<file path="config.mk">
export PLATFORM = ihp-sg13g2
export DESIGN_NAME = tick_edge_monitor
export DESIGN_NICKNAME = d
export VERILOG_FILES = /design/src/rtl/tick_edge_monitor.sv
export SDC_FILE = /design/constraint.sdc
export NUM_CORES = 1
export LEC_CHECK = 0
export BUFFER_PORTS_ARGS = -buffer_cell sg13g2_buf_1
export CORE_ASPECT_RATIO = 0.7
export CORE_MARGIN = 20
export CORE_UTILIZATION = 35
export DETAILED_ROUTE_END_ITERATION = 10
export GPL_TIMING_DRIVEN = 0
export PLACE_DENSITY_LB_ADDON = 0.1
export SYNTH_ARGS = -nofsm -noshare
export SYNTH_HDL_FRONTEND = slang
export SYNTH_SLANG_ARGS = --single-unit
</file>
<file path="constraint.sdc">
create_clock -name clk -period 3.4 [get_ports clk]
set_input_delay 0.17 -clock clk [delete_from_list [all_inputs] [get_ports clk]]
set_output_delay 0.17 -clock clk [all_outputs]
set_load 0.03 [all_outputs]
</file>
<file path="src/rtl/tick_edge_monitor.sv">
// Synchronizes one divided clock into clk, emits rise/fall strobes and checks
// every half period against EXP_HALF +/- TOL, with lock tracking and error count.
module tick_edge_monitor #(
  parameter int SYNC_STAGES = 2,
  parameter int EXP_HALF    = 25000,
  parameter int TOL         = 16,
  parameter int LOCK_COUNT  = 4,
  parameter int CNT_W       = 26
) (
  input  logic             clk,
  input  logic             rst,
  input  logic             tick_in,
  input  logic             enable,
  input  logic             clr_err,
  output logic             rise_pulse,
  output logic             fall_pulse,
  output logic [CNT_W-1:0] half_period,
  output logic             period_valid,
  output logic             too_fast,
  output logic             too_slow,
  output logic             locked,
  output logic [7:0]       err_count
);

  localparam int GOOD_W = $clog2(LOCK_COUNT + 1);
  localparam logic [CNT_W-1:0]  LO_LIM  = CNT_W'(EXP_HALF - TOL);
  localparam logic [CNT_W-1:0]  HI_LIM  = CNT_W'(EXP_HALF + TOL);
  localparam logic [CNT_W-1:0]  SAT_LIM = CNT_W'(EXP_HALF + TOL + 1);
  localparam logic [GOOD_W-1:0] GOOD_LOCK = GOOD_W'(LOCK_COUNT);

  typedef enum logic [1:0] {IDLE, ARM, MEASURE, LOCKED} state_t;

  function automatic logic [CNT_W-1:0] cnt_inc(input logic [CNT_W-1:0] c);
    return (c >= SAT_LIM) ? SAT_LIM : c + CNT_W'(1);
  endfunction

  function automatic logic [7:0] err_inc(input logic [7:0] e);
    return (e == 8'hFF) ? 8'hFF : e + 8'd1;
  endfunction

  logic [SYNC_STAGES-1:0] sync_q;
  logic                   s_d_q;
  state_t                 state_q;
  logic [CNT_W-1:0]       cnt_q;
  logic [CNT_W-1:0]       half_q;
  logic [GOOD_W-1:0]      good_q;
  logic                   rise_q, fall_q, pv_q, fast_q, slow_q, locked_q;
  logic [7:0]             err_q, err_d;

  logic s, tog, is_fast, is_slow, measuring, err_ev;

  // Synchronizer stage: the chain and previous-sample flop always run.
  always_ff @(posedge clk) begin
    if (rst) begin
      sync_q <= '0;
      s_d_q  <= 1'b0;
    end else begin
      sync_q <= {sync_q[SYNC_STAGES-2:0], tick_in};
      s_d_q  <= s;
    end
  end

  always_comb begin
    s         = sync_q[SYNC_STAGES-1];
    tog       = s ^ s_d_q;
    is_fast   = cnt_q < LO_LIM;
    is_slow   = cnt_q > HI_LIM;
    measuring = (state_q == MEASURE) || (state_q == LOCKED);
    // An edge wins over a timeout landing in the same cycle.
    err_ev    = enable && measuring &&
                (tog ? (is_fast || is_slow) : (cnt_q == SAT_LIM));
    err_d     = err_q;
    if (clr_err)     err_d = err_ev ? 8'd1 : 8'd0;
    else if (err_ev) err_d = err_inc(err_q);
  end

  // Measurement / lock stage: all outputs registered here.
  always_ff @(posedge clk) begin
    if (rst) begin
      state_q  <= IDLE;
      cnt_q    <= '0;
      half_q   <= '0;
      good_q   <= '0;
      rise_q   <= 1'b0;
      fall_q   <= 1'b0;
      pv_q     <= 1'b0;
      fast_q   <= 1'b0;
      slow_q   <= 1'b0;
      locked_q <= 1'b0;
      err_q    <= 8'd0;
    end else begin
      rise_q <= 1'b0;
      fall_q <= 1'b0;
      pv_q   <= 1'b0;
      fast_q <= 1'b0;
      slow_q <= 1'b0;
      err_q  <= err_d;
      if (!enable) begin
        state_q  <= IDLE;
        cnt_q    <= '0;
        good_q   <= '0;
        locked_q <= 1'b0;
      end else begin
        case (state_q)
          IDLE: begin
            state_q  <= ARM;
            cnt_q    <= '0;
            good_q   <= '0;
            locked_q <= 1'b0;
          end
          ARM: begin
            rise_q <= s & ~s_d_q;
            fall_q <= ~s & s_d_q;
            if (tog) begin
              cnt_q   <= CNT_W'(1);
              state_q <= MEASURE;
            end else begin
              cnt_q <= cnt_inc(cnt_q);
            end
          end
          MEASURE, LOCKED: begin
            rise_q <= s & ~s_d_q;
            fall_q <= ~s & s_d_q;
            if (tog) begin
              cnt_q  <= CNT_W'(1);
              half_q <= cnt_q;
              pv_q   <= 1'b1;
              if (is_fast || is_slow) begin
                fast_q   <= is_fast;
                slow_q   <= is_slow;
                good_q   <= '0;
                locked_q <= 1'b0;
                state_q  <= MEASURE;
              end else if (good_q >= GOOD_LOCK - GOOD_W'(1)) begin
                good_q   <= GOOD_LOCK;
                locked_q <= 1'b1;
                state_q  <= LOCKED;
              end else begin
                good_q <= good_q + GOOD_W'(1);
              end
            end else if (cnt_q == SAT_LIM) begin
              // Missing toggle: report once, then rearm for a fresh first edge.
              slow_q   <= 1'b1;
              good_q   <= '0;
              locked_q <= 1'b0;
              state_q  <= ARM;
            end else begin
              cnt_q <= cnt_inc(cnt_q);
            end
          end
          default: state_q <= IDLE;
        endcase
      end
    end
  end

  assign rise_pulse   = rise_q;
  assign fall_pulse   = fall_q;
  assign half_period  = half_q;
  assign period_valid = pv_q;
  assign too_fast     = fast_q;
  assign too_slow     = slow_q;
  assign locked       = locked_q;
  assign err_count    = err_q;

endmodule

</file>
; Word-level counts from Yosys, hierarchy flattened
; Index checks and enable logic that the tools add are counted.
; Widths: inputs -> output; s select.
[totals]
ff_bits = 74
in_bits = 5
output_inout_bits = 40
word_cells = 86
[classes]
n_addsub = 3
n_lt_le_gt_ge = 4
n_eq_ne = 9
n_mux = 30
bitwise = 10
n_reduce_logical = 17
[op_table]
columns = operator, count
row1 = $mux 26, 4
row2 = $pmux 26 s3, 1
row3 = $add 26x1->26 const B, 1
row4 = $eq 26x15->1 const B, 1
row5 = $ge 26x15->1 const B, 1
row6 = $gt 26x15->1 const B, 1
row7 = $lt 26x15->1 const B, 1
row8 = $mux 8, 3
row9 = $mux 3, 4
row10 = $mux 1, 10
row11 = $mux 2, 5
row12 = $reduce_and 3->1, 3
row13 = $reduce_or 3->1, 3
row14 = $add 8x1->8 const B, 1
row15 = $eq 8x8->1 const B, 1
row16 = $not 1->1, 7
row17 = $ne 3x3->1 const B, 2
row18 = $pmux 2 s3, 1
row19 = $pmux 3 s2, 1
row20 = $reduce_or 5->1, 1
row21 = $eq 2x2->1 const B, 2
row22 = $ne 4x4->1 const B, 1
row23 = $reduce_bool 2->1, 2
row24 = $reduce_or 2->1, 2
row25 = 11 further kinds, 14

; Longest topological paths before layout
; Gate-level depths: netlist (run 1).
[logic_depth]
ltp_word = 6
depth_mapped = 8
depth_no_buf = 6

; Least setup slack after synthesis (run 1)
; OpenSTA, ideal clock, no wires.
[synth_timing]
kind = register to register
from = register cnt_q[10]
to = register err_q[4], in the netlist err_count[4]
setup_ns = 0.138
t_arrival_ns = 1.212
required_time_ns = 3.262
slack_ns = 2.050
path_stages_with_launch = 8
path_buffers = 1
period_less_slack_ns = 1.350
path_cell_list = dfrbpq_1 nor4_2 nand4_1 a221oi_1 a21o_2 buf_8 nand3_1 a221oi_1
[synth_between]
elab_chain_cells = 5
elab_cells_between_ends = 7
classes_between = order compare: 2 / eq/ne: 1 / mux: 1 / reduce/logical: 3
[synth_rtl]
columns = item, line
row1 = start: declaration, 44  ; logic [CNT_W-1:0] cnt_q;
row2 = start signal: assignment, 118  ; cnt_q <= cnt_inc(cnt_q);
row3 = start signal: assignment, 148  ; cnt_q <= cnt_inc(cnt_q);
row4 = $lt 26x15->1 / $gt 26x15->1 (equally long branches), "66, 67"
row5 = $logic_or 1x1->1, 71  ; (tog ? (is_fast || is_slow) : (cnt_q == SAT_LIM));
row6 = $mux 1 *, 71
row7 = $logic_and 1x1->1 *, 70  ; err_ev = enable && measuring &&
row8 = $reduce_bool 2->1 (no source line) *, n/a
row9 = end signal: assignment, 97  ; err_q <= err_d;
row10 = end: declaration, 48  ; logic [7:0] err_q, err_d;
; Every way passes the cells marked *; elsewhere a longest branch is shown, timed or not.
; A chain may end at the register's enable or synchronous reset.

; Final worst setup path (run 1)
[layout_timing]
from = register cnt_q[6]
to = register err_q[4], in the netlist err_count[4]
; Same word-level chain as after synthesis.

==> impl_metrics.toml, run 1 <==
[clocking]
root_buffer = "buf_8"
ctsHoldBuffers = 0
clk_latency_ps = 180
cts_tree = "done"
clockBufferDepth = 2
cts_max_level = 3
cts_sinks = 52
cts_resized = 0
clk_pin_slew_worst_paths_ps = 30
numCtsBuffers = 9
cts_setup_buffers = 0

[drt]
antenna_left = 0
finalWirelength_um = 9013
wl_metal3_um = 4553
vias = 2307
drt_iter0_drc = 97
wl_metal4_um = 150
wl_metal2_um = 4292
drc = 0
wl_per_cell_um = 21.31
vias_per_cell = 5.454
dr.pass1.iters = 4

[floorplan]
tap_cells = 0
io_pins = 45
core-area_um2 = 13290
rows = 25
die-area_um2 = 25120
die_h_um = 138.7
chipWidth_um = 181.1
start_util = 0.3668

[sta]
rsz0062_at_grt = "false"
drv_slew = 0
hold_violations = 0
max_freq_ghz = 0.5321
setup_viol = 0
relSlewSlack = 0.8594
hold_slack_ps = 142.0
finClkSkew_ps = 7.624
period_share = 0.5527
fanout_violations = 0
tns_ps = 0
tightest_slew_ps = 352.5
period_needed_ps = 1879

[run_status]
outcome = "finished, final reports clean"

[pwr]
leakage_nw = 480.9
ir_drop_mv = 7.157
finalPower_w = 0.001220
p_per_area_nw_per_um2 = 208.3

[placed_design]
dp_hpwl_um = 7186
place_inst = 410
numPortBuffers = 33
placed_area_um2 = 5623
place_congestion = 0.5086

[finish]
n_fill_cell = 832
drive_gt1_frac = 0.03783
final_nets = 426
antenna_cells = 0
area_delta_synth_final_pct = 20.13
final_cells = 423
fin_area_um2 = 5857

[critical_path]
arrival_ps = 1910
crit_type = "reg2reg"
crit_required_ps = 3430
worstSetupEndpointType = "flop"
worstPathMaxFanout = 8
crit_path_start_kind = "flop"

[flow_run]
drv_cap = 0

[global_routing]
overflow = 0
grt_first_pass_wirelength_um = 14450
antenna_found_initial = 0
grt_max_degree = 9
track_usage = 0.05070
grt_pass1_vias = 2420

[synthesis]
netlist_instances = 307
synth_area_um2 = 4875
ys_types = 30
ys_seq_area_frac = 0.5225
yosysWarningCount = 1
synth_seq_cells = 52
synth_area_per_cell_um2 = 15.88

[hold_path]
hold_path.class = "in2reg"
-- power by group --
group,internal [W],switching [W],total [W]
Clock,0.000199,0.000155,0.000354
Combinational,0.00000763,0.0000267,0.0000344
Sequential,0.000830,0.00000136,0.000832
Total,0.00104,0.000183,0.00122
-- cells in the final DEF, fill, tap and decap left out --
| master | n |
|---|---|
| a22oi_1 | 2 |
| nor2b_1 | 8 |
| and2_1 | 7 |
| or4_1 | 1 |
| xnor2_1 | 6 |
| and4_1 | 5 |
| dfrbpq_1 | 52 |
| a21o_2 | 1 |
| buf_1 | 60 |
| a21oi_1 | 37 |
| xor2_1 | 6 |
| a21o_1 | 4 |
| nand3b_1 | 1 |
| o21ai_1 | 21 |
| buf_2 | 3 |
| a221oi_1 | 4 |
| or2_1 | 2 |
| tielo | 11 |
| nand4_1 | 6 |
| nand2_1 | 48 |
| or4_2 | 1 |
| nand3_1 | 9 |
| nand2b_1 | 6 |
| buf_8 | 10 |
| nor3_1 | 14 |
| and3_1 | 8 |
| nor4_2 | 1 |
| inv_1 | 17 |
| nor2_1 | 20 |
| tiehi | 52 |
-- per-layer routing --
metal / vias up / GRT usage / part of all wire
Metal3: 41 / 0.09065 / 0.51
Metal4: 3 / 0 / 0.017
Metal2: 1007 / 0.1145 / 0.48
Metal5: - / 0 / 0.0019
Metal1: 1256 / - / -
-- sequential cells by signal (all words and copies together) (netlist names), 2 cells and up --
| signal | flops |
|---|---|
| cnt_q | 15 |
| half_period | 15 |
| err_count | 8 |
| good_q | 3 |
| state_q | 2 |
| sync_q | 2 |
-- layout make-up --
| class | instances | area (um^2) | area share |
|---|---|---|---|
| buffer | 22 | 181.4 | 0.03098 |
| clock buffer | 9 | 212.3 | 0.03625 |
| inverter | 13 | 70.76 | 0.01208 |
| multi-input combinational | 218 | 2061 | 0.3519 |
| tie | 63 | 457.2 | 0.07807 |
| sequential | 52 | 2547 | 0.4349 |
| clock inverter | 4 | 21.77 | 0.003717 |
| timing repair buffer | 42 | 304.8 | 0.05204 |
-- logic make-up (layout without fill, tap and decap cells) --
logic type / count (synthesis) / count (layout) / synth area share
AND/OR/NAND/NOR: 137 / 137 / 0.2494
AO/OA/AOI/OAI: 69 / 69 / 0.1377
flip-flops: 52 / 52 / 0.5225
buffers and inverters: 35 / 90 / 0.05173
XOR/XNOR: 12 / 12 / 0.03573
other: 2 / 63 / 0.002977
-- critical path, cell delays in order, from the launching register on --
cell and delay [ps]:
dfrbpq_1 160, buf_2 70, buf_1 140, nor3_1 150
nand4_1 250, a221oi_1 280, a21o_2 170, buf_8 80
buf_1 160, nand3_1 110, a221oi_1 160
-- cells in the mapped netlist, drive strengths merged --
master  count  share of area
dfrbpq     52           0.52
nand2      48          0.071
a21oi      37          0.069
buf        22          0.037
o21ai      21          0.039
nor2       20          0.030
nor3       14          0.026
inv        13          0.015
nand3       9          0.017
and3        8          0.021
nor2b       8          0.015
and2        7          0.013
nand2b      6          0.011
nand4       6          0.013
xnor2       6          0.018
xor2        6          0.018
a21o        5          0.013
and4        5          0.015
a221oi      4          0.012
a22oi       2         0.0045
or2         2         0.0037
or4         2         0.0063
nand3b      1         0.0026
nor4        1         0.0045
tiehi       1         0.0015
tielo       1         0.0015
-- per-stage QoR --
| stage | setup WS (ps) | util |
|---|---|---|
| after floorplan | 2050 | - |
| after global placement | 1786 | 0.4182 |
| after detailed placement | 1570 | 0.4231 |
| after CTS | 1556 | 0.4407 |
| after global routing | 1398 | 0.4407 |
| final | 1521 | 0.4407 |
-- worst paths after layout --
check / start / end / slack [ps] / cells past startpoint
max: cnt_q[6] / err_count[4] / 1520 / 10
min: tick_in / sync_q[0] / 140 / 2
max reg2reg: cnt_q[6] / err_count[4] / 1520 / 10
min reg2reg: sync_q[0] / sync_q[1] / 250 / 1
(Power assumes the default switching activity.)
==> run 2: changes to the inputs <==
==> constraint.sdc (replaced) <==
create_clock -name clk -period 1.9 [get_ports clk]
set_input_delay 0.095 -clock clk [delete_from_list [all_inputs] [get_ports clk]]
set_output_delay 0.095 -clock clk [all_outputs]
set_load 0.03 [all_outputs]
==> run 2 against run 1 <==
Compared with the run above:
- worst setup slack got worse by 1400 ps
- wire length grew 0.12%
- non-clock buffer count is 2 higher
- largest cell class unchanged
- highest routed layer is now Metal4
==> impl_metrics.toml, run 2 (synthesis results as in run 1) <==
[run_status]
outcome = "finished, final reports clean"

[floorplan]
die_h_um = 138.7
chipWidth_um = 181.1
tap_cells = 0
start_util = 0.3668
die-area_um2 = 25120
io_pins = 45
rows = 25
core-area_um2 = 13290

[placed_design]
placed_area_um2 = 5623
place_congestion = 0.5086
numPortBuffers = 33
dp_hpwl_um = 7186

[finish]
multiInputGateArea_um2 = 2061
final_nets = 428
area_delta_synth_final_pct = 20.43
fin_area_um2 = 5871
final_common_cell = "buf_1"
n_fill_cell = 833
antenna_cells = 0
final_cell_mix = "buf_1 (62), dfrbpq_1 (52), tiehi (52), nand2_1 (48), a21oi_1 (37)"
drive_gt1_frac = 0.03765
seq_area_um2 = 2547

[drt]
wl_per_cell_um = 21.23
vias_per_cell = 5.395
dr.pass1.iters = 4
antenna_left = 0
drt_iter0_drc = 94
finalWirelength_um = 9024
vias = 2293
drc = 0

[sta]
fanout_violations = 0
period_needed_ps = 1763
relSlewSlack = 0.8659
tightest_slew_ps = 336.1
drv_slew = 0
period_share = 0.9277
hold_violations = 0
hold_slack_ps = 66.91
max_freq_ghz = 0.5673
finClkSkew_ps = 7.021
setup_viol = 0

[hold_path]
whs_path_depth = 2
hold_path.class = "in2reg"
holdCritStartpoint = "tick_in"
min_to = "sync_q[0]"

[critical_path]
crit_required_ps = 1930
worstSetupEndpointType = "flop"
arrival_ps = 1790
ff2ff_setup_slack_ps = 140
crit_type = "reg2reg"
crit_path_start_kind = "flop"
r2r_cells = 10
r2r-start = "cnt_q[6]"
worstPathMaxFanout = 8
rr_endpoint = "err_count[4]"

[global_routing]
overflow = 0
track_usage = 0.05070
grt_first_pass_wirelength_um = 14450
grt_max_degree = 9
grt_pass1_vias = 2420
antenna_found_initial = 0

[pwr]
p_per_area_nw_per_um2 = 371.5
ir_drop_mv = 12.54
leakage_nw = 479.9

[flow_run]
drv_cap = 0

[clocking]
clk_latency_ps = 180
cts_setup_buffers = 0
clk_pin_slew_worst_paths_ps = 30
ctsHoldBuffers = 0
numCtsBuffers = 9
root_buffer = "buf_8"
cts_resized = 0
cts_tree = "done"
clockBufferDepth = 2
cts_sinks = 52
cts_max_level = 3
## run 2: cell types whose count changed in the layout (fill, tap and decap cells not counted)
cell	before	now
buf_1	60	62
## run 2: worst max path at each step
stage,from,end,cells after the start
4_1_cts,cnt_q[6],err_count[2],10
2_1_floorplan,cnt_q[10],err_count[4],7
3_5_place_dp,cnt_q[6],err_count[2],10
5_1_grt,cnt_q[6],err_count[4],10
3_3_place_gp,cnt_q[10],err_count[2],7
6_report,cnt_q[6],err_count[4],10
## run 2: report_power, final
group	switching, W	internal (W)
registers	0.00000243	0.00149
logic	0.0000479	0.0000137
clock network	0.000276	0.000355
total	0.000326	0.00185
## run 2: metal layers
layer / global-route usage / routed length, um / vias to the layer above
Metal1: - / - / 1261
Metal2: 0.1145 / 4321 / 998
Metal3: 0.09065 / 4540 / 34
Metal4: 0 / 162 / 0
Metal5: 0 / 0 / -
## run 2: layout make-up
type,count,share of cell area
clock buffers,9,0.03616
flip-flops and latches,52,0.4339
plain buffers,22,0.03090
clock inverters,4,0.003708
multi-input cells,218,0.3511
tie cells,63,0.07787
repair buffers,44,0.05439
inverters,13,0.01205
## run 2: metrics by stage
| stage | instances | power [W] | worst slack, ps | TNS (ps) | util |
|---|---|---|---|---|---|
| 3_3_place_gp | 401 | 0.001560 | 286.1 | 0 | 0.4182 |
| 5_1_grt | 425 | 0.002262 | -7.499 | -7.499 | 0.4418 |
| 3_5_place_dp | 410 | 0.001562 | 69.92 | 0 | 0.4231 |
| 6_report | 425 | 0.002181 | 137.4 | 0 | 0.4418 |
| 4_1_cts | 423 | 0.002206 | 55.99 | 0 | 0.4407 |
| 2_1_floorplan | 368 | 0.001550 | 550.1 | 0 | - |
## run 2: worst max-delay path: stages (launching register included)
cell and delay (ps):
dfrbpq_1 160, buf_2 70, buf_1 140, nor3_1 140, nand4_1 160, a221oi_1 250
a21o_2 160, buf_8 80, buf_1 160, nand3_1 110, a221oi_1 160
==> run 3: changes to the inputs <==
--- a/config.mk
+++ b/config.mk
@@ -6,12 +6,15 @@
 export NUM_CORES = 1
 export LEC_CHECK = 0
 export BUFFER_PORTS_ARGS = -buffer_cell sg13g2_buf_1
+export CELL_PAD_IN_SITES_DETAIL_PLACEMENT = 1
+export CELL_PAD_IN_SITES_GLOBAL_PLACEMENT = 2
 export CORE_ASPECT_RATIO = 0.7
 export CORE_MARGIN = 20
 export CORE_UTILIZATION = 35
 export DETAILED_ROUTE_END_ITERATION = 10
 export GPL_TIMING_DRIVEN = 0
 export PLACE_DENSITY_LB_ADDON = 0.1
+export SKIP_LAST_GASP = 1
 export SYNTH_ARGS = -nofsm -noshare
 export SYNTH_HDL_FRONTEND = slang
 export SYNTH_SLANG_ARGS = --single-unit
==> run 3 against run 2 <==
Compared with the run above:
- final cell count decreased by 0.24%
- critical path type unchanged
- hold slack worse by 5.0 ps
- clock power rose by 1%
- register-to-register slack better by 20 ps
- worst setup slack gained 17 ps
- flip-flop and latch count unchanged
- via count decreased by 2.0%
- cell area fell by 0.12%
- die area did not move
==> impl_metrics.toml, run 3 (synthesis results as in run 1) <==
[critical_path]
cp_cell_sequence = "buf_2 -> buf_1 -> nor3_1 -> nand4_1 -> a221oi_1 -> a21o_2 -> buf_8 -> buf_1 -> nand3_1 -> a221oi_1"
rr_endpoint = "err_count[4]"
crit_required_ps = 1930
max_stage_delay_ps = 230
crit_start = "cnt_q[6]"
cpMaxStageDelayCell = "a221oi_1"
crit_path_start_kind = "flop"
r2r-start = "cnt_q[6]"
r2r_cells = 10
ff2ff_setup_slack_ps = 150
worstSetupEndpointType = "flop"
crit_type = "reg2reg"
crit_path_end = "err_count[4]"
worstPathMaxFanout = 8
arrival_ps = 1780

[clocking]
clk_latency_ps = 180
cts_sinks = 52
numCtsBuffers = 9
cts_tree = "done"
cts_max_level = 3
ctsHoldBuffers = 0
clk_pin_slew_worst_paths_ps = 30
clockBufferDepth = 2
root_buffer = "buf_8"

[finish]
multiInputGateArea_um2 = 2061
final_cells = 424
n_fill_cell = 972
final_cell_mix = "buf_1 (61), dfrbpq_1 (52), tiehi (52), nand2_1 (48), a21oi_1 (37)"
antenna_cells = 0
area_delta_synth_final_pct = 20.28
seq_area_um2 = 2547
final_common_cell = "buf_1"
final_nets = 427
fin_area_um2 = 5864
drive_gt1_frac = 0.03774

[placed_design]
numPortBuffers = 33
place_inst = 410
place_congestion = 0.5147
placed_area_um2 = 5623
dp_hpwl_um = 7913
post-place-ws_ps = 86.38

[drt]
drt_iter0_drc = 76
finalWirelength_um = 9937
drc = 0
vias_per_cell = 5.302
dr.pass1.iters = 4
antenna_left = 0
wl_per_cell_um = 23.44
vias = 2248

[sta]
tns_ps = 0
fanout_violations = 0
tightest_slew_ps = 380.2
period_share = 0.9190
drv_slew = 0
fin_ws_ps = 154.0
rsz0062_at_grt = "false"
max_freq_ghz = 0.5727
setup_viol = 0
hold_violations = 0
period_needed_ps = 1746
finClkSkew_ps = 5.656
relSlewSlack = 0.8484

[hold_path]
hold_path.class = "in2reg"
holdCritStartpoint = "tick_in"

[floorplan]
start_util = 0.3668
die-area_um2 = 25120
tap_cells = 0
die_h_um = 138.7
io_pins = 45
core-area_um2 = 13290
rows = 25
chipWidth_um = 181.1

[flow_run]
drv_cap = 0

[run_status]
outcome = "finished, final reports clean"

[pwr]
p_per_area_nw_per_um2 = 373.3
ir_drop_mv = 2.993
finalPower_w = 0.002189
leakage_nw = 442.3

[global_routing]
antenna_found_initial = 0
overflow = 0
grt_max_degree = 9
track_usage = 0.05604
grt_first_pass_wirelength_um = 16080
grt_pass1_vias = 2522
run 3: cell types whose count changed in the layout (fill, tap and decap cells not counted), sizes merged:
cell / change
buf: -1
run 3: timing repair:
item	in CTS	in global routing
gates resized for setup	0	0
setup endpoints to repair	0	5
setup buffers	0	1
run 3: power breakdown:
group          internal [W]  total (W)  switching (W)
clock network      0.000355   0.000637       0.000281
registers           0.00149    0.00149     0.00000230
logic             0.0000137  0.0000640      0.0000503
total               0.00185    0.00219       0.000334
run 3: layout make-up:
type / count / share of cell area
Clock buffer: 9 / 0.03620
Sequential cell: 52 / 0.4344
Tie cell: 63 / 0.07797
Clock inverter: 4 / 0.003713
Inverter: 13 / 0.01207
Buffer: 22 / 0.03094
Timing Repair Buffer: 43 / 0.05322
Multi-Input combinational cell: 218 / 0.3515
run 3: how the worst min path moves through the flow:
stage | depth (start not counted) | end | slack [ps]
3_3_place_gp | 2 | sync_q[0] | 240
5_1_grt | 2 | sync_q[0] | 50
4_1_cts | 2 | sync_q[0] | 50
3_5_place_dp | 2 | sync_q[0] | 250
2_1_floorplan | 1 | sync_q[0] | 190
6_report | 2 | sync_q[0] | 60
run 3: critical path, delay by kind of cell, from the launching register on:
family | cells | cell delay [ps]
buffers and inverters | 4 | 450
AND/OR/NAND/NOR | 3 | 450
AO/OA/AOI/OAI | 3 | 540
flip-flops | 1 | 170
run 3: layer usage:
layer / vias up / GRT usage / routed length [um]
Metal5: - / 0 / 0
Metal4: 0 / 0 / 23
Metal3: 6 / 0.1024 / 5007
Metal2: 994 / 0.1237 / 4906
Metal1: 1248 / - / -
run 3: per-stage QoR:
stage	util	hold slack [ps]
floorplan	-	185.1
detailed placement	0.4231	247.6
CTS	0.4407	50.12
finish	0.4412	61.91
global placement	0.4182	244.3
global route	0.4412	47.91
